## src/rtl/apb_slave_bridge_if.sv

```systemverilog
// apb_slave_bridge_if: APB3/APB4 bus bundle between the SoC fabric (master) and the bridge (slave)
//   paddr/psel/penable/pwrite/pwdata/pstrb : driven by the master
//   prdata/pready/pslverr                  : driven by the slave
interface apb_slave_bridge_if #(
  parameter int ADDR_WIDTH = 32,
  parameter int DATA_WIDTH = 32
);
  localparam int STRB_W = DATA_WIDTH / 8;
  logic [ADDR_WIDTH-1:0] paddr;
  logic                  psel;
  logic                  penable;
  logic                  pwrite;
  logic [DATA_WIDTH-1:0] pwdata;
  logic [STRB_W-1:0]     pstrb;
  logic [DATA_WIDTH-1:0] prdata;
  logic                  pready;
  logic                  pslverr;
  modport master (
    output paddr, psel, penable, pwrite, pwdata, pstrb,
    input  prdata, pready, pslverr
  );
  modport slave (
    input  paddr, psel, penable, pwrite, pwdata, pstrb,
    output prdata, pready, pslverr
  );
endinterface

```

## src/rtl/apb_slave_bridge.sv

```systemverilog
// apb_slave_bridge: APB slave front end turning transfers into one-cycle register-bank requests
//   clk, rst_n             : clock, asynchronous active-low reset
//   apb (slave modport)    : APB3/APB4 bus, pready only in the single RESP cycle
//   reg_addr/wdata/wstrb   : backend request fields, held from REQ through RESP
//   reg_write_en/read_en   : one-cycle request strobes
//   reg_rdata/ack/err      : backend response, accepted in REQ or WAIT only
module apb_slave_bridge #(
  parameter int ADDR_WIDTH      = 32,
  parameter int DATA_WIDTH      = 32,
  parameter int REG_ADDR_W      = 8,
  parameter int REG_SPACE_BYTES = 256,
  parameter int TIMEOUT_CYCLES  = 16,
  localparam int STRB_W         = DATA_WIDTH / 8
) (
  input  logic                  clk,
  input  logic                  rst_n,
  apb_slave_bridge_if.slave     apb,
  output logic [REG_ADDR_W-1:0] reg_addr,
  output logic [DATA_WIDTH-1:0] reg_wdata,
  output logic [STRB_W-1:0]     reg_wstrb,
  output logic                  reg_write_en,
  output logic                  reg_read_en,
  input  logic [DATA_WIDTH-1:0] reg_rdata,
  input  logic                  reg_ack,
  input  logic                  reg_err
);
  localparam int CNT_W = (TIMEOUT_CYCLES == 0) ? 1 : $clog2(TIMEOUT_CYCLES + 1);
  typedef enum logic [1:0] {IDLE, REQ, WAIT, RESP} state_t;
  state_t                state, state_nx;
  logic                  wr_q, err_q;
  logic [DATA_WIDTH-1:0] rdata_q;
  logic [CNT_W-1:0]      cnt;
  logic                  setup, dec_err, timeout, busy;
  assign setup   = apb.psel & ~apb.penable;
  assign dec_err = (apb.paddr >= ADDR_WIDTH'(REG_SPACE_BYTES)) |
                   ((apb.paddr & ADDR_WIDTH'(STRB_W - 1)) != '0);
  assign timeout = (TIMEOUT_CYCLES != 0) && (cnt == CNT_W'(TIMEOUT_CYCLES));
  assign busy    = (state == REQ || state == WAIT) && apb.psel;
  always_ff @(posedge clk or negedge rst_n)
    if (!rst_n) state <= IDLE;
    else        state <= state_nx;
  always_comb begin
    state_nx = state;
    case (state)
      IDLE:    state_nx = setup ? (dec_err ? RESP : REQ) : IDLE;
      REQ:     state_nx = !apb.psel ? IDLE : reg_ack ? RESP : WAIT;
      WAIT:    state_nx = !apb.psel ? IDLE : (reg_ack || timeout) ? RESP : WAIT;
      default: state_nx = IDLE;
    endcase
  end
  always_ff @(posedge clk or negedge rst_n)
    if (!rst_n) begin
      reg_addr  <= '0;
      reg_wdata <= '0;
      reg_wstrb <= '0;
      wr_q      <= 1'b0;
      err_q     <= 1'b0;
      rdata_q   <= '0;
    end else if (state == IDLE && setup) begin
      reg_addr  <= apb.paddr[REG_ADDR_W-1:0];
      reg_wdata <= apb.pwdata;
      reg_wstrb <= apb.pwrite ? apb.pstrb : '0;
      wr_q      <= apb.pwrite;
      err_q     <= dec_err;
      rdata_q   <= '0;
    end else if (busy && reg_ack) begin
      rdata_q   <= reg_rdata;
      err_q     <= reg_err;
    end else if (busy && state == WAIT && timeout) begin
      rdata_q   <= '0;
      err_q     <= 1'b1;
    end
  // Loaded while idle so the strobe cycle already counts as 1; the timeout then
  // lands exactly TIMEOUT_CYCLES cycles after the strobe.
  always_ff @(posedge clk or negedge rst_n)
    if (!rst_n)              cnt <= '0;
    else if (state == IDLE)  cnt <= CNT_W'(1);
    else if (cnt != '1)      cnt <= cnt + 1'b1;
  assign apb.pready   = state == RESP;
  assign apb.pslverr  = state == RESP && err_q;
  assign apb.prdata   = (state == RESP && !err_q && !wr_q) ? rdata_q : '0;
  assign reg_write_en = state == REQ && wr_q;
  assign reg_read_en  = state == REQ && !wr_q;
endmodule

```

## src/flat_wrapper.sv

```systemverilog
// flat-port wrapper written by rule: the top's interface ports become plain ports
module apb_slave_bridge_flat 
#(
  parameter int ADDR_WIDTH      = 32,
  parameter int DATA_WIDTH      = 32,
  parameter int REG_ADDR_W      = 8,
  parameter int REG_SPACE_BYTES = 256,
  parameter int TIMEOUT_CYCLES  = 16,
  localparam int STRB_W         = DATA_WIDTH / 8
)
  (clk, rst_n, reg_addr, reg_wdata, reg_wstrb, reg_write_en, reg_read_en, reg_rdata, reg_ack, reg_err, apb_paddr, apb_psel, apb_penable, apb_pwrite, apb_pwdata, apb_pstrb, apb_prdata, apb_pready, apb_pslverr);
  apb_slave_bridge_if #(.ADDR_WIDTH(ADDR_WIDTH), .DATA_WIDTH(DATA_WIDTH)) apb_i ();
  input  logic clk;
  input  logic rst_n;
  output logic [REG_ADDR_W-1:0] reg_addr;
  output logic [DATA_WIDTH-1:0] reg_wdata;
  output logic [STRB_W-1:0] reg_wstrb;
  output logic reg_write_en;
  output logic reg_read_en;
  input  logic [DATA_WIDTH-1:0] reg_rdata;
  input  logic reg_ack;
  input  logic reg_err;
  input wire logic [$bits(apb_i.paddr)-1:0] apb_paddr;
  input wire logic [$bits(apb_i.psel)-1:0] apb_psel;
  input wire logic [$bits(apb_i.penable)-1:0] apb_penable;
  input wire logic [$bits(apb_i.pwrite)-1:0] apb_pwrite;
  input wire logic [$bits(apb_i.pwdata)-1:0] apb_pwdata;
  input wire logic [$bits(apb_i.pstrb)-1:0] apb_pstrb;
  output wire logic [$bits(apb_i.prdata)-1:0] apb_prdata;
  output wire logic [$bits(apb_i.pready)-1:0] apb_pready;
  output wire logic [$bits(apb_i.pslverr)-1:0] apb_pslverr;
  assign apb_i.paddr = apb_paddr;
  assign apb_i.psel = apb_psel;
  assign apb_i.penable = apb_penable;
  assign apb_i.pwrite = apb_pwrite;
  assign apb_i.pwdata = apb_pwdata;
  assign apb_i.pstrb = apb_pstrb;
  assign apb_prdata = apb_i.prdata;
  assign apb_pready = apb_i.pready;
  assign apb_pslverr = apb_i.pslverr;
  apb_slave_bridge #(.ADDR_WIDTH(ADDR_WIDTH), .DATA_WIDTH(DATA_WIDTH), .REG_ADDR_W(REG_ADDR_W), .REG_SPACE_BYTES(REG_SPACE_BYTES), .TIMEOUT_CYCLES(TIMEOUT_CYCLES)) u_core (.clk(clk), .rst_n(rst_n), .apb(apb_i), .reg_addr(reg_addr), .reg_wdata(reg_wdata), .reg_wstrb(reg_wstrb), .reg_write_en(reg_write_en), .reg_read_en(reg_read_en), .reg_rdata(reg_rdata), .reg_ack(reg_ack), .reg_err(reg_err));
endmodule
```

## config.mk

```make
export PLATFORM = asap7
export DESIGN_NAME = apb_slave_bridge_flat
export DESIGN_NICKNAME = d
export VERILOG_FILES = /design/src/rtl/apb_slave_bridge_if.sv /design/src/rtl/apb_slave_bridge.sv /design/src/flat_wrapper.sv
export SDC_FILE = /design/constraint.sdc
export NUM_CORES = 1
export LEC_CHECK = 0
export CORE_ASPECT_RATIO = 1.75
export CORE_MARGIN = 1
export CORE_UTILIZATION = 40
export CORNER = TC
export DETAILED_ROUTE_END_ITERATION = 7
export DONT_BUFFER_PORTS = 1
export PLACE_DENSITY = 0.57
export SETUP_SLACK_MARGIN = 40.0
export SLEW_MARGIN = 5
export SYNTH_ARGS = -nofsm -noshare
export SYNTH_HDL_FRONTEND = slang
export SYNTH_SLANG_ARGS = --single-unit
```

## constraint.sdc

```tcl
# times in ps, capacitances in fF
create_clock -name clk -period 306 [get_ports clk]
set_input_delay 30.6 -clock clk [delete_from_list [all_inputs] [get_ports clk]]
set_output_delay 30.6 -clock clk [all_outputs]
set_load 1 [all_outputs]
```

## asap7_excerpts/config.mk

```make
# Some lines of asap7/config.mk
# The design's config.mk overrides what is set with ?=.
export DONT_USE_CELLS          = *x1p*_ASAP7* *xp*_ASAP7*
export DONT_USE_CELLS          += SDF* ICG*
export IO_PLACER_H             ?= M4
export IO_PLACER_V             ?= M5
export PLACE_DENSITY ?= 0.60
export MIN_ROUTING_LAYER       ?= M2
export MIN_CLK_ROUTING_LAYER   ?= M4
export MAX_ROUTING_LAYER       ?= M7
```

## asap7_excerpts/tech.lef

```lef
# Some lines of asap7/lef/asap7_tech_1x_201209.lef
LAYER M1
  TYPE ROUTING ;
  DIRECTION VERTICAL ;
  PITCH 0.036 ;
  WIDTH 0.018 ;
END M1
LAYER M2
  TYPE ROUTING ;
  DIRECTION HORIZONTAL ;
  WIDTH 0.018 ;
  PITCH 0.045 0.036 ;
END M2
LAYER M3
  TYPE ROUTING ;
  DIRECTION VERTICAL ;
  PITCH 0.036 ;
  WIDTH 0.018 ;
END M3
LAYER M4
  TYPE ROUTING ;
  DIRECTION HORIZONTAL ;
  PITCH 0.048 ;
  WIDTH 0.024 ;
END M4
LAYER M5
  TYPE ROUTING ;
  DIRECTION VERTICAL ;
  PITCH 0.048 ;
  WIDTH 0.024 ;
END M5
LAYER M6
  TYPE ROUTING ;
  DIRECTION HORIZONTAL ;
  PITCH 0.064 ;
  WIDTH 0.032 ;
END M6
LAYER M7
  TYPE ROUTING ;
  DIRECTION VERTICAL ;
  PITCH 0.064 ;
  WIDTH 0.032 ;
  TYPE ROUTING ;
  DIRECTION VERTICAL ;
END M7
# Some lines of asap7/lef/asap7sc7p5t_28_R_1x_220121a.lef
SITE asap7sc7p5t
  CLASS CORE ;
  SIZE 0.054 BY 0.270 ;
END asap7sc7p5t
```

## asap7_excerpts/setRC.tcl

```tcl
# Some lines of asap7/setRC.tcl
# kohm/um and fF/um, for estimates until the routed wires are extracted.
set_layer_rc -layer M2 -resistance 4.62311E-02 -capacitance 1.84542E-01
set_layer_rc -layer M3 -resistance 3.63251E-02 -capacitance 1.53955E-01
set_layer_rc -layer M4 -resistance 2.03083E-02 -capacitance 1.89434E-01
set_layer_rc -layer M5 -resistance 1.93005E-02 -capacitance 1.71593E-01
set_layer_rc -layer M6 -resistance 1.18619E-02 -capacitance 1.76146E-01
set_layer_rc -layer M7 -resistance 1.25311E-02 -capacitance 1.47030E-01
set_wire_rc -signal -resistance 3.23151E-02 -capacitance 1.73323E-01
set_wire_rc -clock -resistance 5.13971E-02 -capacitance 1.44549E-01
```

## asap7_excerpts/cells.lib

```liberty
/* Excerpt of the cell library that the flow read, with its values unchanged. Cells: for some kinds
   of gate, the type with the most total area after synthesis of run 1. Some cells of the worst
   setup path after synthesis of run 1 are included. Some of that path's arcs have their delay
   table, with only the index points near the path's slews and loads. Where several tables fit an
   arc's edges, the slowest sets its delay; tables that set no delay on this path are left out.
   Units and nominal conditions, the same in each file, are given once. Everything else is left out.
   */
/* asap7/lib/NLDM/asap7sc7p5t_AO_RVT_TT_nldm_211120.lib.gz */
library (asap7sc7p5t_AO_RVT_TT_nldm_211120) {
  delay_model : table_lookup;
  capacitive_load_unit (1,ff);
  leakage_power_unit : "1pW";
  time_unit : "1ps";
  voltage_unit : "1V";
  input_threshold_pct_fall : 50;
  input_threshold_pct_rise : 50;
  nom_temperature : 25;
  nom_voltage : 0.7;
  output_threshold_pct_fall : 50;
  output_threshold_pct_rise : 50;
  slew_lower_threshold_pct_fall : 10;
  slew_lower_threshold_pct_rise : 10;
  slew_upper_threshold_pct_fall : 90;
  slew_upper_threshold_pct_rise : 90;
  operating_conditions (PVT_0P7V_25C) {
    process : 1;
    temperature : 25;
    voltage : 0.7;
  }
  lu_table_template (delay_template_7x7_x1) {
    variable_1 : input_net_transition;
    variable_2 : total_output_net_capacitance;
  }
  cell (AO21x1_ASAP7_75t_R) {
    area : 0.08748;
    pin (Y) {
      direction : output;
      function : "(A1 * A2) + (B)";
      timing () {
        related_pin : "B";
        timing_sense : positive_unate;
        timing_type : combinational;
        when : "(!A1 * A2)";
        cell_fall (delay_template_7x7_x1) {
          index_1 ("20, 40, 80");
          index_2 ("0.72, 1.44");
          values ( \
            "24.6174, 27.6486", \
            "28.9417, 32.0751", \
            "35.149, 38.4277" \
          );
        }
      }
    }
    pin (A1) {
      direction : input;
      capacitance : 0.556025;
      rise_capacitance : 0.556025;
      fall_capacitance : 0.547479;
    }
    pin (A2) {
      direction : input;
      capacitance : 0.57002;
      rise_capacitance : 0.57002;
      fall_capacitance : 0.56961;
    }
    pin (B) {
      direction : input;
      capacitance : 0.570737;
      rise_capacitance : 0.56451;
      fall_capacitance : 0.570737;
    }
  }
  cell (AO22x2_ASAP7_75t_R) {
    area : 0.1458;
    leakage_power () {
      value : 189.949;
    }
    pin (Y) {
      direction : output;
      function : "(A1 * A2) + (B1 * B2)";
    }
    pin (A1) {
      direction : input;
      capacitance : 0.510194;
      rise_capacitance : 0.510194;
      fall_capacitance : 0.509148;
    }
    pin (A2) {
      direction : input;
      capacitance : 0.558678;
      rise_capacitance : 0.552116;
      fall_capacitance : 0.558678;
    }
    pin (B1) {
      direction : input;
      capacitance : 0.546109;
      rise_capacitance : 0.546109;
      fall_capacitance : 0.537744;
    }
    pin (B2) {
      direction : input;
      capacitance : 0.584891;
      rise_capacitance : 0.584861;
      fall_capacitance : 0.584891;
    }
  }
  cell (AOI211x1_ASAP7_75t_R) {
    area : 0.17496;
    pin (Y) {
      direction : output;
      function : "(!A1 * !B * !C) + (!A2 * !B * !C)";
      timing () {
        related_pin : "B";
        timing_sense : negative_unate;
        timing_type : combinational;
        when : "(!A1 * A2 * !C)";
        cell_fall (delay_template_7x7_x1) {
          index_1 ("20, 40");
          index_2 ("2.88, 5.76");
          values ( \
            "20.6216, 30.0194", \
            "27.416, 37.2321" \
          );
        }
      }
    }
    pin (A1) {
      direction : input;
      capacitance : 0.821352;
      rise_capacitance : 0.813361;
      fall_capacitance : 0.821352;
    }
    pin (A2) {
      direction : input;
      capacitance : 0.905058;
      rise_capacitance : 0.889274;
      fall_capacitance : 0.905058;
    }
    pin (B) {
      direction : input;
      capacitance : 0.880672;
      rise_capacitance : 0.866963;
      fall_capacitance : 0.880672;
    }
    pin (C) {
      direction : input;
      capacitance : 0.96419;
      rise_capacitance : 0.96419;
      fall_capacitance : 0.96351;
    }
  }
}
/* asap7/lib/NLDM/asap7sc7p5t_INVBUF_RVT_TT_nldm_220122.lib.gz */
library (asap7sc7p5t_INVBUF_RVT_TT_nldm_211120) {
  cell (INVx1_ASAP7_75t_R) {
    area : 0.04374;
    leakage_power () {
      value : 51.1588;
    }
    pin (Y) {
      direction : output;
      function : "!A";
    }
    pin (A) {
      direction : input;
      capacitance : 0.619928;
      rise_capacitance : 0.619928;
      fall_capacitance : 0.619647;
    }
  }
}
/* asap7/lib/NLDM/asap7sc7p5t_OA_RVT_TT_nldm_211120.lib.gz */
library (asap7sc7p5t_OA_RVT_TT_nldm_211120) {
  lu_table_template (delay_template_7x7_x1) {
    variable_1 : input_net_transition;
    variable_2 : total_output_net_capacitance;
  }
  cell (OAI22x1_ASAP7_75t_R) {
    area : 0.1458;
    pin (Y) {
      direction : output;
      function : "(!A1 * !A2) + (!B1 * !B2)";
      timing () {
        related_pin : "B2";
        timing_sense : negative_unate;
        timing_type : combinational;
        when : "(A1 * A2 * !B1)";
        cell_rise (delay_template_7x7_x1) {
          index_1 ("10, 20");
          index_2 ("0.72, 1.44");
          values ( \
            "13.6319, 16.5151", \
            "16.9102, 19.8147" \
          );
        }
      }
    }
    pin (A1) {
      direction : input;
      capacitance : 1.07027;
      rise_capacitance : 1.05422;
      fall_capacitance : 1.07027;
    }
    pin (A2) {
      direction : input;
      capacitance : 1.2082;
      rise_capacitance : 1.2082;
      fall_capacitance : 1.20629;
    }
    pin (B1) {
      direction : input;
      capacitance : 0.978748;
      rise_capacitance : 0.977069;
      fall_capacitance : 0.978748;
    }
    pin (B2) {
      direction : input;
      capacitance : 1.12179;
      rise_capacitance : 1.12179;
      fall_capacitance : 1.1063;
    }
  }
}
/* asap7/lib/NLDM/asap7sc7p5t_SEQ_RVT_TT_nldm_220123.lib */
library (asap7sc7p5t_SEQ_RVT_TT_nldm_220123) {
  lu_table_template (delay_template_7x7) {
    variable_1 : input_net_transition;
    variable_2 : total_output_net_capacitance;
  }
  cell (DFFASRHQNx1_ASAP7_75t_R) {
    area : 0.37908;
    leakage_power () {
      value : 288.555;
    }
    pin (QN) {
      direction : output;
      function : "IQN";
      timing () {
        related_pin : "CLK";
        timing_sense : non_unate;
        timing_type : rising_edge;
        cell_fall (delay_template_7x7) {
          index_1 ("5, 10");
          index_2 ("2.88, 5.76");
          values ( \
            "67.2161, 80.6453", \
            "68.9454, 82.3745" \
          );
        }
      }
    }
    pin (CLK) {
      direction : input;
      capacitance : 0.462899;
      rise_capacitance : 0.462899;
      fall_capacitance : 0.461096;
    }
    pin (D) {
      direction : input;
      capacitance : 0.561679;
      rise_capacitance : 0.561679;
      fall_capacitance : 0.558755;
    }
    pin (RESETN) {
      direction : input;
      capacitance : 0.73979;
      rise_capacitance : 0.73979;
      fall_capacitance : 0.737324;
    }
    pin (SETN) {
      direction : input;
      capacitance : 1.07945;
      rise_capacitance : 1.07724;
      fall_capacitance : 1.07945;
    }
    ff (IQN,IQNN) {
      clear : "!SETN";
      clocked_on : "CLK";
      next_state : "!D";
      preset : "!RESETN";
    }
  }
}
/* asap7/lib/NLDM/asap7sc7p5t_SIMPLE_RVT_TT_nldm_211120.lib.gz */
library (asap7sc7p5t_SIMPLE_RVT_TT_nldm_211120) {
  lu_table_template (delay_template_7x7_x1) {
    variable_1 : input_net_transition;
    variable_2 : total_output_net_capacitance;
  }
  cell (AND2x2_ASAP7_75t_R) {
    area : 0.08748;
    leakage_power () {
      value : 149.786;
    }
    pin (Y) {
      direction : output;
      function : "(A * B)";
    }
    pin (A) {
      direction : input;
      capacitance : 0.483326;
      rise_capacitance : 0.483326;
      fall_capacitance : 0.470103;
    }
    pin (B) {
      direction : input;
      capacitance : 0.526322;
      rise_capacitance : 0.526025;
      fall_capacitance : 0.526322;
    }
  }
  cell (AND4x2_ASAP7_75t_R) {
    area : 0.11664;
    pin (Y) {
      direction : output;
      function : "(A * B * C * D)";
      timing () {
        related_pin : "D";
        timing_sense : positive_unate;
        timing_type : combinational;
        cell_rise (delay_template_7x7_x1) {
          index_1 ("40, 80, 160");
          index_2 ("1.44, 2.88, 5.76");
          values ( \
            "41.1233, 45.8647, 53.5304", \
            "45.4448, 50.3057, 58.1236", \
            "51.8977, 56.9762, 64.9899" \
          );
        }
      }
    }
    pin (A) {
      direction : input;
      capacitance : 0.594102;
      rise_capacitance : 0.593134;
      fall_capacitance : 0.594102;
    }
    pin (B) {
      direction : input;
      capacitance : 0.551155;
      rise_capacitance : 0.551155;
      fall_capacitance : 0.540222;
    }
    pin (C) {
      direction : input;
      capacitance : 0.548683;
      rise_capacitance : 0.548683;
      fall_capacitance : 0.536434;
    }
    pin (D) {
      direction : input;
      capacitance : 0.565816;
      rise_capacitance : 0.565816;
      fall_capacitance : 0.553128;
    }
  }
  cell (NAND2x1_ASAP7_75t_R) {
    area : 0.08748;
    pin (Y) {
      direction : output;
      function : "(!A) + (!B)";
      timing () {
        related_pin : "B";
        timing_sense : negative_unate;
        timing_type : combinational;
        cell_rise (delay_template_7x7_x1) {
          index_1 ("40, 80");
          index_2 ("2.88, 5.76");
          values ( \
            "29.8862, 41.8162", \
            "40.686, 55.8825" \
          );
        }
      }
    }
    pin (A) {
      direction : input;
      capacitance : 0.990183;
      rise_capacitance : 0.990183;
      fall_capacitance : 0.953971;
    }
    pin (B) {
      direction : input;
      capacitance : 0.990331;
      rise_capacitance : 0.988843;
      fall_capacitance : 0.990331;
    }
  }
  cell (NOR2x1_ASAP7_75t_R) {
    area : 0.08748;
    leakage_power () {
      value : 82.0628;
    }
    pin (Y) {
      direction : output;
      function : "(!A * !B)";
    }
    pin (A) {
      direction : input;
      capacitance : 1.00136;
      rise_capacitance : 0.963743;
      fall_capacitance : 1.00136;
    }
    pin (B) {
      direction : input;
      capacitance : 1.01718;
      rise_capacitance : 1.01718;
      fall_capacitance : 1.01471;
    }
  }
}
```

# Word-level counts from Yosys, hierarchy flattened

Cells that the tools add are included.

Flip-flop bits (word level): 85
Output and inout port bits: 80
Logic and storage cells: 53

Bitwise operators: 3
Magnitude comparators: 1
Reductions and logical operators: 18
Muxes and demuxes: 17
Add/sub/neg operators: 1
Equal/unequal tests: 5

Operators with widths:

| kind                | count |
|---|---|
| $mux 32             | 4 |
| $ge 32x9->1 const B | 1 |
| $reduce_bool 32->1  | 1 |
| $logic_and 1x1->1   | 10 |
| $mux 5              | 2 |
| $mux 2              | 4 |
| $pmux 2 s3          | 1 |
| $add 5x1->5 const B | 1 |
| $eq 5x5->1 const B  | 1 |
| $mux 1              | 5 |
| $ne 5x5->1 const B  | 1 |
| $eq 2x2->1 const B  | 2 |
| $mux 4              | 1 |
| $reduce_bool 3->1   | 1 |
| $eq 2x1->1 const B  | 1 |
| $logic_not 1->1     | 2 |
| $logic_not 2->1     | 1 |
| $logic_or 1x1->1    | 2 |
| $reduce_bool 2->1   | 1 |
| $and 1x1->1         | 1 |
| $not 1->1           | 1 |
| $or 1x1->1          | 1 |

# Depth between registers and ports, before layout

Gate-level depths: netlist of run 1.

Depth in word-level cells: 8
Depth in mapped cells: 6

# Worst setup path after synthesis of run 1

Ideal clock, no wire load.

Path type: register to register
Start: register u_core.state[0]
End: register u_core.err_q
Data required time: 277.5 ps
Path slack: 43.4 ps
Buffers on the path: 0
Data arrival time: 234.1 ps
Cell stages (with the launch flop): 6
Period minus slack after synthesis: 262.6 ps
Cell sequence: DFFASRHQNx1 -> NAND2x1 -> AND4x2 -> AOI211x1 -> AO21x1 -> OAI22x1

Cells in the longest elaborated chain, start to end: 6

RTL lines:

| what                                               | RTL line                                       | source |
|---|---|---|
| start, declared                                    | apb_slave_bridge.sv:29                         | `state_t state, state_nx;` |
| start signal, assigned                             | apb_slave_bridge.sv:41                         | `else state <= state_nx;` |
| $eq 2x1->1 / $eq 2x2->1 (equally long branches)    | apb_slave_bridge.sv:38, apb_slave_bridge.sv:69 |  |
| $logic_or 1x1->1                                   | apb_slave_bridge.sv:38                         | `assign busy = (state == REQ \|\| state == WAIT) && apb.psel;` |
| $logic_and 1x1->1                                  | apb_slave_bridge.sv:38                         |  |
| $logic_and 1x1->1 (on tied branches)               | apb_slave_bridge.sv:66, apb_slave_bridge.sv:69 |  |
| $mux 1 / $logic_and 1x1->1 (equally long branches) | apb_slave_bridge.sv:66, apb_slave_bridge.sv:69 |  |
| $mux 1 / $reduce_bool 3->1 (equally long branches) | --                                             |  |
| end signal, assigned                               | apb_slave_bridge.sv:64                         | `err_q <= dec_err;` |
| end signal, assigned                               | apb_slave_bridge.sv:68                         | `err_q <= reg_err;` |
| end, declared                                      | apb_slave_bridge.sv:30                         | `logic wr_q, err_q;` |

Parallel ways exist; a longest one is shown, timed or not.
A chain may end at the register's enable or synchronous reset.

# Worst setup path after layout of run 1

Start: register u_core.state[1]
End: output port apb_prdata[0]

Cells in the longest elaborated chain, start to end: 4

RTL lines:

| what                           | RTL line               | source |
|---|---|---|
| $eq 2x2->1                     | apb_slave_bridge.sv:81 | `assign apb.prdata = (state == RESP && !err_q && !wr_q) ? rdata_q : '0;` |
| $logic_and 1x1->1 (2 in a row) | apb_slave_bridge.sv:81 |  |
| $mux 32                        | apb_slave_bridge.sv:81 |  |
| end, declared                  | flat_wrapper.sv:29     | `output wire logic [$bits(apb_i.prdata)-1:0] apb_prdata;` |

Every way passes these cells.

# Cells and area after synthesis of run 1, for the excerpt's cell types

Instances and area:

| cell             | count | area of all instances (um^2) |
|---|---|---|
| DFFASRHQNx1      | 85    | 32.222 |
| AO22x2           | 30    | 4.374 |
| AO21x1           | 47    | 4.112 |
| INVx1            | 88    | 3.849 |
| AND2x2           | 41    | 3.587 |
| NOR2x1           | 35    | 3.062 |
| NAND2x1          | 3     | 0.262 |
| AOI211x1         | 1     | 0.175 |
| OAI22x1          | 1     | 0.146 |
| AND4x2           | 1     | 0.117 |
| other types (15) | 58    | 5.220 |
| total            | 390   | 57.124 |

# Cell delays on the worst setup path before layout of run 1

Ideal clock, no wire load.

Path type: register to register
Launch clock arrival: 0.0 ps

Arcs:

| cell        | pins      | edges        | input transition (ps) | load (fF) | cell delay (ps) | arrival at the output (ps) |
|---|---|---|---|---|---|---|
| DFFASRHQNx1 | CLK -> QN | rise -> fall | 0.0                   | 4.41      | 72.6            | 72.6 |
| NAND2x1     | B -> Y    | fall -> rise | 47.9                  | 3.65      | 35.4            | 108.0 |
| AND4x2      | D -> Y    | rise -> rise | 43.0                  | 3.85      | 48.8            | 156.8 |
| AOI211x1    | B -> Y    | rise -> fall | 27.8                  | 4.43      | 28.4            | 185.2 |
| AO21x1      | B -> Y    | fall -> fall | 65.7                  | 1.11      | 34.7            | 219.9 |
| OAI22x1     | B2 -> Y   | fall -> rise | 13.6                  | 0.56      | 14.2            | 234.1 |

Data arrival time: 234.1 ps
Data required time: 277.5 ps
Path slack: 43.4 ps

==> results.yml, run 1 <==
outcome:
  status: "finished clean"
sta:
  max-slew-margin-rel_pct: 51.8
  tightest_slew_ps: 154
  min_period_ps: 284
  rsz0062_at_grt: "yes"
  setup_ws_ps: 22.2
  hold_viol: 0
  fin_skew_ps: 3.76
  slew_violations: 0
  fin_crit_sh_pct: 92.8
  clock.fmax_mhz: 3520
  hold_slack_ps: 1.58
  setup_violations: 0
  finalSetupTns_ps: 0
die:
  die-area_um2: 196
  core_region_area_um2: 140
  ios: 187
  start_util_pct: 40.7
  die_h_um: 17.8
  num_rows: 58
  die_x_um: 11.0
layout:
  multi_input_area_um2: 19.5
  antennaDiodeCount: 0
  area_growth_pct: 38.9
  layout.cells.non_filler: 773
  fillers: 736
  nets: 761
  final-seq-area_um2: 32.2
  layout-drive-gt1-share_pct: 43.8
global_route:
  grt_use_total_pct: 8.17
  overflow: 0
  first_global_vias: 4264
  grt_max_degree: 52
  grt_pass1_wl_mm: 2.06
power:
  p_leak_uw: 0.0553
  combPwrFrac_pct: 28.1
  ir_drop_mv: 2.33
  p_clk_share_pct: 22.9
  p_total_uw: 829
  p_int_uw: 560
  seqPwrFrac_pct: 49.0
  p_sw_uw: 269
  power.density_nw_per_um2: 10400
  p_sw_share_pct: 32.4
setup_path:
  worstSetupPathType: "reg -> out"
  crit_chain: "OR2x2 > OR3x2 > BUFx6f > NOR2x1"
  cp_top_family: "simple AND/OR/NAND/NOR gates"
  r2r_cells: 6
  critPathRequiredTime_ps: 275
  r2r_start: "u_core.state[0]"
  cp.buffers_inverters: 1
  reg2reg_to: "u_core.reg_wdata[12]"
  worst-endpoint-arrival_ps: 253
  cp_slowest_cell: "DFFASRHQNx1"
  crit_path_end_kind: "output port"
  worst_setup_path_start_kind: "register"
  r2r_setup_slack_ps: 44
  slowest_delay_ps: 65
  cp_max_fo: 8
worst_hold_path:
  holdPathEnd: "u_core.err_q"
  hold-path-cell-count: 4
  hold_start: "reg_err"
  worstHoldPathType: "in -> reg"
clock_tree:
  clock_sink_count: 85
  clock_latency_ps: 62
  cts_tree: "built"
  numCtsBuffers: 9
  root_buffer: "BUFx4"
  cts_max_path_buffers: 2
  path_clk_slew_ps: 24
  htree_levels: 3
routing:
  drt-m2-wl_um: 457
  drt-total-wl_mm: 1.41
  wl_per_cell_um: 1.82
  wl_m3_um: 702
  first_pass_iters: 4
  wl_m4_um: 162
  drtAntennaViolNets: 0
  dr.first_iter.drc_count: 58
  drc: 0
  vias: 4460
  viasPerCell: 5.77
synth:
  ys_seq_area_share_pct: 56.4
  netlist_area_um2: 57.1
  ys_ff_latch: 85
  synth_top_area_cell: "DFFASRHQNx1"
  syn_inst: 390
  synth_warnings: 1
  synth_top_area_share_pct: 56.4
  ys_types: 25
  syn_area_per_cell_um2: 0.146
  synth_area_leaders: "DFFASRHQNx1 (56%), AO22x2 (7.7%), AO21x1 (7.2%), INVx1 (6.7%), AND2x2 (6.3%)"
place:
  dp_slack_ps: 25.4
  io_buffers: 0
  dp_cells: 574
  gp_congestion: 0.563
  dp_hpwl_um: 919
run:
  cap_violations: 0
[power by group through the flow]
stage	combinational (uW)	sequential, uW	clock, uW
after floorplan	165	406	0
after global placement	176	414	0
after detailed placement	178	414	0
after CTS	216	406	194
after global routing	246	410	204
final	233	406	190
[cell usage in the layout, fill, tap and decap left out, drive strengths merged]
| master | n |
|---|---|
| AND2 | 41 |
| AND3 | 9 |
| AND4 | 4 |
| AO21 | 47 |
| AO22 | 32 |
| AOI211 | 1 |
| AOI22 | 1 |
| BUF | 202 |
| DFFASRHQN | 85 |
| INV | 92 |
| NAND2 | 3 |
| NOR2 | 35 |
| OA211 | 2 |
| OAI21 | 1 |
| OAI22 | 1 |
| OR2 | 2 |
| OR3 | 6 |
| OR4 | 6 |
| OR5 | 2 |
| TIEHI | 85 |
[cells in the mapped netlist (all sizes together)]
| cell | n |
|---|---|
| INV | 89 |
| DFFASRHQN | 85 |
| AO21 | 47 |
| AND2 | 41 |
| NOR2 | 35 |
| AO22 | 32 |
| BUF | 22 |
| AND3 | 9 |
| OR3 | 6 |
| OR4 | 6 |
| AND4 | 4 |
| NAND2 | 3 |
| OA211 | 2 |
| OR2 | 2 |
| OR5 | 2 |
| AOI211 | 1 |
| AOI22 | 1 |
| OAI21 | 1 |
| OAI22 | 1 |
| TIEHI | 1 |
[cell type report]
class,instances,share of cell area [%]
clock buffer,11,1.64
clock inverter,3,0.312
inverter,89,4.92
multi-input combinational,193,24.6
sequential,85,40.6
tap,116,4.26
tie,85,4.69
timing repair buffer,191,18.9
[sequential cells by signal, indices dropped and copies added (netlist names)]
name,cells
u_core.wr_q,1
u_core.reg_wdata,32
u_core.err_q,1
u_core.reg_addr,8
u_core.state,2
u_core.cnt,5
u_core.reg_wstrb,4
u_core.rdata_q,32
[per-layer routing]
metal	vias to the layer above	share of wire (%)	GRT usage, %
M5	0	5.9	3.79
M7	-	0	0
M3	332	50	16.8
M6	0	0	0
M1	1665	-	-
M2	2370	33	15.9
M4	93	12	3.70
[what timing repair did]
item                       CTS  global route
cloned                       3             2
setup buffers                3             2
pin swaps                    2             1
hold endpoints to repair   165            37
setup endpoints to repair   64            82
hold buffers               121            54
[worst min-delay path, cell delays in order]
cell and delay (ps):
BUFx2 15, INVx1 7, AO21x1 19, OAI22x1 9
[worst max-delay path by stage]
| stage | end | cells after the start | slack, ps | from |
|---|---|---|---|---|
| floorplan | u_core.err_q | 5 | 43 | u_core.state[0] |
| global placement | u_core.rdata_q[4] | 5 | 32 | u_core.state[1] |
| detailed placement | u_core.rdata_q[5] | 5 | 25 | u_core.state[1] |
| CTS | apb_prdata[14] | 4 | 22 | u_core.state[0] |
| global route | apb_prdata[4] | 4 | 11 | u_core.state[0] |
| finish | apb_prdata[0] | 4 | 22 | u_core.state[1] |
[per-stage QoR]
step	area (um^2)	utilization (%)
after global placement	63.2	45.0
after detailed placement	63.2	45.0
after floorplan	60.8	-
after global routing	79.3	56.5
after CTS	74.7	53.2
final	79.3	56.5
[logic make-up after synthesis]
| group | Yosys count | synth area share [%] |
|---|---|---|
| other | 1 | 0.0766 |
| flip-flops | 85 | 56.4 |
| AND/OR/NAND/NOR | 108 | 16.9 |
| buffers and inverters | 111 | 9.85 |
| AO/OA/AOI/OAI | 85 | 16.7 |
(Power assumes the default switching activity.)
==> run 2: changes to the inputs <==
- CORE_UTILIZATION: 40 -> 25
- PLACE_DENSITY: 0.57 -> 0.41
- SETUP_SLACK_MARGIN: 40.0 -> not set
==> results.yml, run 2 (synthesis gave the netlist of run 1 again) <==
sta:
  clock.fmax_mhz: 3400
  fin_skew_ps: 4.43
  fin_crit_sh_pct: 96.1
  slew_violations: 0
  max-slew-margin-rel_pct: 69.8
  tightest_slew_ps: 96.7
  hold_viol: 0
  rsz0062_at_grt: "yes"
  setup_violations: 0
  min_period_ps: 294
  hold_slack_ps: 6.89
setup_path:
  crit_path_end_kind: "output port"
  worstSetupPathType: "reg -> out"
  slowest_delay_ps: 65
  cp_max_fo: 8
  r2r_start: "u_core.state[0]"
  r2r_setup_slack_ps: 21
  cp_slowest_cell: "DFFASRHQNx1"
  crit_chain: "OR2x2 > OR3x2 > BUFx12 > NOR2x2"
  worst_setup_path_start_kind: "register"
  worst-endpoint-arrival_ps: 264
  r2r_cells: 7
  critPathRequiredTime_ps: 275
  reg2reg_to: "u_core.reg_wstrb[3]"
layout:
  area_growth_pct: 43.5
  layout_common_cells: "BUFx2 (196), INVx1 (88), DFFASRHQNx1 (85), TIEHIx1 (85), AO21x1 (47)"
  final_area_um2: 82.0
  layout-drive-gt1-share_pct: 46.6
  largestRegisters: "u_core.rdata_q (32), u_core.reg_wdata (32), u_core.reg_addr (8)"
  nets: 780
  fillers: 1138
  mostFrequentLayoutCell: "BUFx2"
  antennaDiodeCount: 0
worst_hold_path:
  holdPathEnd: "u_core.wr_q"
  worstHoldPathType: "in -> reg"
  hold_start: "apb_pwrite"
  hold-path-cell-count: 3
die:
  start_util_pct: 25.4
  ios: 187
  core_region_area_um2: 225
  die_x_um: 13.4
  die-area_um2: 295
  num_rows: 73
  die_h_um: 22.0
clock_tree:
  htree_levels: 3
  root_buffer: "BUFx4"
  clock_latency_ps: 66
  path_clk_slew_ps: 26
  cts_max_path_buffers: 2
  numCtsBuffers: 9
  clock_sink_count: 85
  cts_tree: "built"
routing:
  wl_per_cell_um: 1.88
  viasPerCell: 5.51
  drtAntennaViolNets: 0
  vias: 4540
  drt-total-wl_mm: 1.55
  drc: 0
  dr.first_iter.drc_count: 54
  first_pass_iters: 4
run:
  cap_violations: 0
power:
  p_leak_uw: 0.0571
  ir_drop_mv: 2.24
  power.density_nw_per_um2: 10800
place:
  gp_congestion: 0.569
  placed_area_um2: 64.2
  dp_hpwl_mm: 1.05
  io_buffers: 0
outcome:
  status: "finished clean"
global_route:
  grt_use_total_pct: 6.41
  grt_pass1_wl_mm: 2.31
  first_global_vias: 4306
  grt_max_degree: 62
  overflow: 0
==> run 2: cell type report <==
class	count	area, um^2	area share [%]
inverters	89	3.91	4.77
multi-input cells	193	19.9	24.3
flip-flops and latches	85	32.2	39.3
tie cells	85	3.72	4.53
clock inverters	2	0.146	0.178
repair buffers	210	16.1	19.6
well taps	146	4.26	5.19
clock buffers	14	1.75	2.13
==> run 2: how the worst max path moves through the flow <==
stage                    start                 end  slack [ps]  depth (start not counted)
3_3_place_gp   u_core.state[1]  u_core.rdata_q[10]          39                          5
3_5_place_dp   u_core.state[1]  u_core.rdata_q[18]          33                          4
2_1_floorplan  u_core.state[0]        u_core.err_q          43                          5
4_1_cts        u_core.state[0]      apb_prdata[13]           5                          4
6_report       u_core.state[0]      apb_prdata[16]          12                          4
5_1_grt        u_core.state[1]      apb_prdata[13]          -5                          4
==> run 2: where the power goes <==
part	leakage [uW]	switching, uW	internal (uW)
combinational	0.0407	125	129
sequential	0.0139	43.6	365
clock	0.00239	113	108
==> run 2: per-layer routing <==
layer / GRT usage, % / routed length [um] / vias up
M1: - / - / 1705
M2: 12.1 / 537 / 2442
M3: 13.0 / 768 / 304
M4: 3.22 / 162 / 89
M5: 3.26 / 83 / 0
M6: 0 / 0 / 0
M7: 0 / 0 / -
==> run 2: critical path: cells and delay by family (launching register included) <==
kind                   cells  cell delay [ps]
buffers and inverters      1               34
DFF                        1               65
and+or+nand+nor            3               88
==> run 2: timing repair <==
action                                 in CTS  in global routing
cloned                                      2                  0
setup endpoints to repair                  32                 24
pin swaps                                   2                  0
endpoints found under the hold margin     164                 51
setup buffers                               3                  0
hold buffers                              126                 71
==> run 2: stage by stage <==
stage          setup TNS (ps)  util, %  worst slack (ps)  power (uW)  std cells
4_1_cts                     0     34.2              4.76         878        753
3_5_place_dp                0     28.6              33.4         596        606
6_report                    0     36.5              11.9         883        824
3_3_place_gp                0     28.6              38.7         594        606
2_1_floorplan               0        -              43.4         571        474
5_1_grt                 -60.0     36.5             -4.74         924        824
==> run 3: changes to the inputs <==
- CORE_UTILIZATION: 25 -> 30
- PLACE_DENSITY: 0.41 -> 0.46
==> results.yml, run 3 (synthesis gave the netlist of run 1 again) <==
power:
  power.density_nw_per_um2: 10800
  p_leak_uw: 0.0550
  p_total_uw: 861
  ir_drop_mv: 3.51
global_route:
  overflow: 0
  first_global_vias: 4302
  grt_max_degree: 55
  grt_pass1_wl_mm: 2.11
  grt_use_total_pct: 6.74
die:
  core_region_area_um2: 188
  die_h_um: 20.3
  num_rows: 67
  start_util_pct: 30.5
  ios: 187
  die_x_um: 12.4
  die-area_um2: 252
sta:
  rsz0062_at_grt: "yes"
  max-slew-margin-rel_pct: 54.8
  hold_viol: 0
  slew_violations: 0
  min_period_ps: 294
  tightest_slew_ps: 145
  finalSetupTns_ps: 0
  setup_violations: 0
  fin_skew_ps: 4.71
  clock.fmax_mhz: 3400
  fin_crit_sh_pct: 96.2
clock_tree:
  root_buffer: "BUFx4"
  numCtsBuffers: 9
  cts_tree: "built"
  clock_latency_ps: 64
  path_clk_slew_ps: 24
  clock_sink_count: 85
  cts_max_path_buffers: 2
  htree_levels: 3
setup_path:
  critPathRequiredTime_ps: 275
  worst-endpoint-arrival_ps: 264
  worst_setup_path_start_kind: "register"
  crit_path_end_kind: "output port"
  slowest_delay_ps: 65
  r2r_start: "u_core.state[0]"
  startpoint: "u_core.state[0]"
  cp_max_fo: 17
  cp_slowest_cell: "DFFASRHQNx1"
  crit_chain: "OR2x2 > OR3x1 > BUFx6f > NOR2x1"
  worstSetupPathType: "reg -> out"
routing:
  dr.first_iter.drc_count: 90
  drtAntennaViolNets: 0
  drt-m2-wl_um: 461
  viasPerCell: 5.60
  first_pass_iters: 4
  wl_per_cell_um: 1.78
  vias: 4513
  drc: 0
  wl_m4_um: 161
  drt-total-wl_mm: 1.43
  wl_m3_um: 726
layout:
  largestRegisters: "u_core.rdata_q (32), u_core.reg_wdata (32), u_core.reg_addr (8)"
  antennaDiodeCount: 0
  nets: 776
  mostFrequentLayoutCell: "BUFx2"
  multi_input_area_um2: 19.2
  final_area_um2: 80.1
  final-seq-area_um2: 32.2
  fillers: 958
  area_growth_pct: 40.3
  layout-drive-gt1-share_pct: 44.2
  layout_common_cells: "BUFx2 (196), INVx1 (88), DFFASRHQNx1 (85), TIEHIx1 (85), AO21x1 (47)"
place:
  dp_hpwl_um: 975
  io_buffers: 0
  gp_congestion: 0.541
  placed_area_um2: 63.9
outcome:
  status: "finished clean"
run:
  cap_violations: 0
worst_hold_path:
  worstHoldPathType: "in -> async"
[run 3: changes by cell type in the layout (fill, tap and decap cells not counted)]
| cell | delta |
|---|---|
| BUFx4f | -1 |
| OR3x2 | -1 |
| BUFx8 | -3 |
| OR3x1 | +1 |
| INVx3 | -2 |
| BUFx10 | +1 |
| NOR2x2 | -12 |
| NOR2x1 | +12 |
| BUFx12 | -1 |
[run 3: path summary, 6_finish.rpt]
| check | end | slack (ps) | cells past startpoint |
|---|---|---|---|
| setup reg to reg | u_core.reg_wdata[16] | 22 | 6 |
| hold reg to reg | u_core.err_q | 63 | 1 |
| setup / recovery | apb_prdata[9] | 12 | 4 |
| max in group asynchronous | u_core.reg_wdata[10] | 199 | 4 |
| min in group clk | u_core.err_q | 4 | 4 |
| hold / removal | u_core.rdata_q[6] | 3 | 3 |
[run 3: area by class of cell]
| cell class | count | area share [%] |
|---|---|---|
| Tap cell | 134 | 4.88 |
| Sequential cell | 85 | 40.2 |
| Timing Repair Buffer | 206 | 19.3 |
| Tie cell | 85 | 4.64 |
| Clock buffer | 14 | 2.09 |
| Multi-Input combinational cell | 193 | 24.0 |
| Inverter | 89 | 4.88 |
[run 3: power by group]
part	switching (uW)	internal [uW]
logic	124	128
registers	40.0	365
clock network	104	100
total	268	594
[run 3: repair_timing]
action	in CTS	in global routing
setup buffers	2	0
hold buffers	124	71
pin swaps	0	1
setup endpoints to repair	32	17
hold endpoints to repair	164	52
[run 3: per-layer routing]
metal	GRT usage, %	vias up	part of all wire, %
M6	0	0	0
M1	-	1695	-
M4	3.62	103	11
M7	0	-	0
M2	11.8	2414	32
M3	14.0	301	51
M5	3.58	0	5.7
[run 3: through the flow]
| step | hold slack (ps) | worst slack (ps) | utilization, % | instances |
|---|---|---|---|---|
| 2_1_floorplan | 9.44 | 43.4 | - | 474 |
| 3_3_place_gp | 11.2 | 41.6 | 34.1 | 595 |
| 3_5_place_dp | 11.2 | 34.4 | 34.1 | 595 |
| 4_1_cts | -19.7 | 3.11 | 39.9 | 735 |
| 5_1_grt | 0.0403 | -0.0756 | 42.7 | 806 |
| 6_report | 3.25 | 11.6 | 42.7 | 806 |
[run 3: worst max-delay path, delay by kind of cell, from the launching register on]
kind | cells | cell delay (ps)
flops | 1 | 65
simple gates | 3 | 96
buf+inv | 1 | 30
